**config.mk**
```make
export PLATFORM = asap7
export DESIGN_NAME = tl_demux_pipe
export DESIGN_NICKNAME = d
export VERILOG_FILES = /design/src/rtl/tl_demux_pipe.sv
export SDC_FILE = /design/constraint.sdc
export NUM_CORES = 1
export LEC_CHECK = 0
export BUFFER_PORTS_ARGS = -buffer_cell BUFx3_ASAP7_75t_R
export CORE_ASPECT_RATIO = 1.4
export CORE_MARGIN = 1
export CORE_UTILIZATION = 45
export CORNER = BC
export CTS_CLUSTER_DIAMETER = 10
export CTS_CLUSTER_SIZE = 10
export DETAILED_ROUTE_END_ITERATION = 7
export PLACE_DENSITY = 0.86
export SLEW_MARGIN = 0
export SYNTH_ARGS = -nofsm -noshare
export SYNTH_HDL_FRONTEND = slang
export SYNTH_SLANG_ARGS = --single-unit
```
**constraint.sdc**
```tcl
# times in ps, capacitances in fF
create_clock -name clk_i -period 438 [get_ports clk_i]
set_clock_uncertainty 5 [all_clocks]
set_input_delay 43.8 -clock clk_i [delete_from_list [all_inputs] [get_ports clk_i]]
set_output_delay 43.8 -clock clk_i [all_outputs]
set_load 1 [all_outputs]
```
**src/rtl/tl_demux_pipe.sv**
```systemverilog
// tl_demux_pipe: registered 1-to-N TileLink channel demux with burst route locking
// and out-of-range select discard. Define TL_DEMUX_PIPE_BEAT_CNT_EN for per-port beat counters.
module tl_demux_pipe #(
   parameter int unsigned N      = 4,
   parameter int unsigned DATA_W = 64,
   parameter int unsigned SEL_W  = 2,
   parameter int unsigned CNT_W  = 16
) (
   input  logic                clk_i,
   input  logic                rst_ni,
   input  logic                valid_i,
   output logic                ready_o,
   input  logic [DATA_W-1:0]   data_i,
   input  logic [SEL_W-1:0]    sel_i,
   input  logic                last_i,
   output logic [N-1:0]        valid_o,
   input  logic [N-1:0]        ready_i,
   output logic [N*DATA_W-1:0] data_o,
   output logic                last_o,
   output logic                lock_o,
`ifdef TL_DEMUX_PIPE_BEAT_CNT_EN
   input  logic                cnt_clr_i,
   output logic [N*CNT_W-1:0]  beat_cnt_o,
`endif
   output logic                err_o,
   output logic [SEL_W-1:0]    err_sel_o
);

   localparam int unsigned SEL_N    = 2**SEL_W;
   localparam bit          FULL_MAP = (N == SEL_N);

   logic              valid_q, valid_d;
   logic [DATA_W-1:0] data_q, data_d;
   logic [SEL_W-1:0]  sel_q, sel_d;
   logic              last_q, last_d;
   logic              lock_q, lock_d;
   logic [SEL_W-1:0]  lock_sel_q, lock_sel_d;
   logic              err_q, err_d;
   logic [SEL_W-1:0]  err_sel_q, err_sel_d;

   logic [SEL_N-1:0]  ready_ext_c;
   logic              deq_c;
   logic              accept_c;
   logic              in_range_c;
   logic [SEL_W-1:0]  eff_sel_c;

   // Zero-extend ready so indexing by any select value stays in bounds.
   assign ready_ext_c = SEL_N'(ready_i);
   assign deq_c       = valid_q && ready_ext_c[sel_q];
   assign ready_o     = !valid_q || deq_c;
   assign accept_c    = valid_i && ready_o;
   assign eff_sel_c   = lock_q ? lock_sel_q : sel_i;
   assign in_range_c  = FULL_MAP || ({1'b0, eff_sel_c} < (SEL_W+1)'(N));

   always_comb begin
      valid_o = '0;
      for (int unsigned i = 0; i < N; i++) begin
         valid_o[i] = valid_q && (sel_q == SEL_W'(i));
      end
   end

   assign data_o    = {N{data_q}};
   assign last_o    = last_q;
   assign lock_o    = lock_q;
   assign err_o     = err_q;
   assign err_sel_o = err_sel_q;

   // Output register, burst lock and error capture.
   always_comb begin
      valid_d    = valid_q;
      data_d     = data_q;
      sel_d      = sel_q;
      last_d     = last_q;
      lock_d     = lock_q;
      lock_sel_d = lock_sel_q;
      err_d      = 1'b0;
      err_sel_d  = err_sel_q;
      if (deq_c) begin
         valid_d = 1'b0;
      end
      if (accept_c) begin
         if (in_range_c) begin
            valid_d = 1'b1;
            data_d  = data_i;
            sel_d   = eff_sel_c;
            last_d  = last_i;
         end else if (!lock_q) begin
            err_d     = 1'b1;
            err_sel_d = eff_sel_c;
         end
         // Locking also covers discarded messages so their tail beats stay dropped.
         if (last_i) begin
            lock_d = 1'b0;
         end else if (!lock_q) begin
            lock_d     = 1'b1;
            lock_sel_d = sel_i;
         end
      end
   end

   always_ff @(posedge clk_i or negedge rst_ni) begin
      if (!rst_ni) begin
         valid_q    <= 1'b0;
         data_q     <= '0;
         sel_q      <= '0;
         last_q     <= 1'b0;
         lock_q     <= 1'b0;
         lock_sel_q <= '0;
         err_q      <= 1'b0;
         err_sel_q  <= '0;
      end else begin
         valid_q    <= valid_d;
         data_q     <= data_d;
         sel_q      <= sel_d;
         last_q     <= last_d;
         lock_q     <= lock_d;
         lock_sel_q <= lock_sel_d;
         err_q      <= err_d;
         err_sel_q  <= err_sel_d;
      end
   end

`ifdef TL_DEMUX_PIPE_BEAT_CNT_EN
   logic [N*CNT_W-1:0] cnt_q, cnt_d;

   // Saturating per-port dequeue counters; clear wins over increment.
   always_comb begin
      cnt_d = cnt_q;
      for (int unsigned i = 0; i < N; i++) begin
         if (cnt_clr_i) begin
            cnt_d[i*CNT_W +: CNT_W] = '0;
         end else if (valid_o[i] && ready_i[i] && (cnt_q[i*CNT_W +: CNT_W] != '1)) begin
            cnt_d[i*CNT_W +: CNT_W] = cnt_q[i*CNT_W +: CNT_W] + CNT_W'(1);
         end
      end
   end

   always_ff @(posedge clk_i or negedge rst_ni) begin
      if (!rst_ni) begin
         cnt_q <= '0;
      end else begin
         cnt_q <= cnt_d;
      end
   end

   assign beat_cnt_o = cnt_q;
`endif

endmodule

```
==> results.yml <==
yosys:
  synth_area_leader_cell: "DFFASRHQNx1"
  synth-simple-area-share_pct: 11.3
  synth_compound_area_share_pct: 12.5
  syn_area_sq_um: 61.1
  avgSynthCellArea_sq_um: 0.117
  yosys_most_used_dff: "DFFASRHQNx1"
  synth_area_leaders: "DFFASRHQNx1 44%, BUFx2 25%, AND3x1 9.6%"
  ys_types: 21
  yosysSeqAreaShare_pct: 44.1
  ys_async_sr_fraction_pct: 100
  synth_top_area_share_pct: 44.1
  yosys_register_bits: 71
  synth_fa_ha_area_share_pct: 0
  syn_inst: 520
  synth_xor_area_share_pct: 0
  synth_comb_area_leader: "buffers and inverters"
  ys_warn_count: 1
final_layout:
  drive_gt1_share_pct: 53.9
  num_antenna_cells: 0
  final_util_pct: 62.2
  fillers: 689
  area_growth_pct: 34.5
  finalNetCount: 796
  fin_area_sq_um: 82.1
routing:
  route.detailed.drc: 0
  wire_per_inst_um: 1.95
  dr_wl_m3_um: 729
  drtIter0Drc: 63
  m2Wirelength_um: 468
  finalWirelength_um: 1610
  dr_total_vias: 4954
  wl_m4_um: 211
  ant_nets: 0
  firstDrtPassIters: 4
  via_per_inst: 6.00
power_and_ir_drop:
  powerDensity_nw_per_um2: 23200
  cellLeakagePower_nw: 42.4
  clkPwrFrac_pct: 9.7
  pwr-share-seq_pct: 24.4
  p_sw_w: 0.000667
  peakVddDrop_uv: 6200
  p_int_w: 0.00124
  p_sw_share_pct: 34.9
  comb_power_share_pct: 65.9
run:
  drv_cap: 0
cts:
  cts_root_buf: "BUFx4"
  cts_tree: "built"
  numCtsBuffers: 9
  cts.clk_slew.worst_paths_ps: 19
  cts_hold_buf: 0
  postCtsSetupBuffers: 0
  htreeDepth: 3
  insertion_delay_ps: 45
  ctsResizeCount: 0
  clockBufferDepth: 2
  cts_sinks: 71
run_status:
  status: "complete, no violations"
sta:
  finalMaxSlewViolations: 0
  timing.fmax_mhz: 3320
  hold_viol: 0
  rsz0062_at_grt: "false"
  setup_viol: 0
  period_share_pct: 68.8
  worst_slew_pin_slew_ps: 171
  period_minus_slack_ps: 301
  tns_ps: 0
  relSlewSlack_pct: 46.5
floorplanning:
  die_h_um: 15.8
  num_rows: 50
  start_util_pct: 46.3
  fp.dieW_um: 11.8
  num_io_pins: 340
  fp.dieArea_sq_um: 187
  core_sq_um: 132
worst_hold_path:
  whs_endpoint: "data_q[2]$_DFFE_PN0P_"
  hold_depth: 3
  hold_class: "in -> reg"
  hp-start: "data_i[2]"
setup_path:
  r2r_start: "sel_q[1]$_DFFE_PN0P_"
  required_ps: 389
  critPathBufInv: 2
  crit_slowest_cell: "DFFASRHQNx1"
  crit_path_frequent_cell: "BUFx3"
  crit_arrival_ps: 253
  startpoint_type: "flip-flop"
  slowest_delay_ps: 57
  cp_max_fo: 67
  worstSetupPathType: "reg -> out"
  cp-end-kind: "output pin"
  r2r_setup_slack_ps: 171
  reg2reg_depth: 6
  rr_endpoint: "sel_q[1]$_DFFE_PN0P_"
  cpLargestDelayFamily: "buffers and inverters"
  crit_chain: "NOR2x1, OA211x2, AOI21x1, BUFx3, BUFx3"
grt:
  overflow: 0
  grt_pass1_vias: 4799
  grt_max_degree: 72
  grt_pass1_wl_um: 2400
  track_usage_pct: 10.1
placement:
  dp_hpwl_um: 1290
  place_congestion: 0.556
  placed_area_sq_um: 80.3
  port_buffers: 336
==> power groups by stage <==
stage / Clock [W] / Sequential [W] / Combinational (W)
after floorplan: 0 / 0.000461 / 0.000869
after global placement: 0 / 0.000470 / 0.00125
after detailed placement: 0 / 0.000473 / 0.00127
after CTS: 0.000187 / 0.000466 / 0.00127
after global routing: 0.000194 / 0.000472 / 0.00131
final: 0.000185 / 0.000465 / 0.00126
==> flip-flops by register name (all words and copies together), names as in the netlist <==
signal	count
lock_o	1
last_o	1
sel_q	2
lock_sel_q	2
valid_q	1
data_q	64
==> layer usage <==
metal | vias up | GRT usage (%) | share of wire (%)
M1 | 1748 | - | -
M2 | 2461 | 19.9 | 29
M3 | 519 | 19.0 | 45
M4 | 222 | 4.29 | 13
M5 | 2 | 6.92 | 12
M6 | 2 | 0 | 0
M7 | - | 0 | 0
==> cell families (layout without fill, tap and decap cells) <==
family | after synthesis | in the layout
flops | 71 | 71
other cells | 2 | 74
compound gates | 78 | 78
buf+inv | 290 | 424
simple gates | 79 | 79
==> metrics by stage <==
step	power (W)	cells	setup WS, ps	hold slack (ps)
final	0.00191	826	137	10.6
after CTS	0.00192	826	138	9.19
after global placement	0.00172	811	145	43.8
after floorplan	0.00133	592	242	21.9
after detailed placement	0.00174	811	143	44.9
after global routing	0.00198	826	127	9.29
==> worst max-delay path by stage <==
stage,start,endpoint,slack (ps),cells after the start
finish,sel_q[1]$_DFFE_PN0P_,ready_o,137,5
detailed placement,valid_i,sel_q[1]$_DFFE_PN0P_,143,6
global placement,valid_i,sel_q[1]$_DFFE_PN0P_,145,6
global route,sel_q[1]$_DFFE_PN0P_,ready_o,127,5
floorplan,sel_q[1]$_DFFE_PN0P_,sel_q[1]$_DFFE_PN0P_,242,7
CTS,sel_q[1]$_DFFE_PN0P_,ready_o,138,5
==> Yosys cell counts, types with 2 or more instances <==
master       number
DFFASRHQNx1      71
AO21x1           39
BUFx4f            2
NAND2x1           4
NOR2x1            3
OA21x2            4
AND2x2            2
OR2x2             2
BUFx2           206
BUFx6f            4
AOI21x1           2
AO21x2           28
INVx1            71
AND3x1           67
OAI21x1           3
BUFx3             7
==> placed cells by master (no fill, tap or decap), drive strengths merged <==
master and count:
TIELO 3, NOR2 3, AND3 67, AND2 2, OR3 1, DFFASRHQN 71
BUF 352, AO211 1, OR2 2, NAND2 4, TIEHI 71, OAI21 3
OA21 4, AO21 67, INV 72, AOI21 2, OA211 1
==> worst register-to-register path, delay by kind of cell (launching register included) <==
family                 cells  stage delay [ps]
AO/OA/AOI/OAI              3              108
flip-flops                 1               57
buffers and inverters      1               48
AND/OR/NAND/NOR            2               38
==> final cells by class <==
| class | instances | area, sq um | area share, % |
|---|---|---|---|
| tap | 100 | 2.92 | 3.55 |
| sequential | 71 | 26.9 | 32.8 |
| clock inverter | 1 | 0.102 | 0.124 |
| timing repair buffer | 338 | 29.6 | 36.0 |
| inverter | 71 | 3.11 | 3.78 |
| multi-input combinational | 157 | 14.5 | 17.7 |
| tie | 74 | 3.24 | 3.94 |
| clock buffer | 14 | 1.76 | 2.15 |
(Power assumes the default switching activity.)
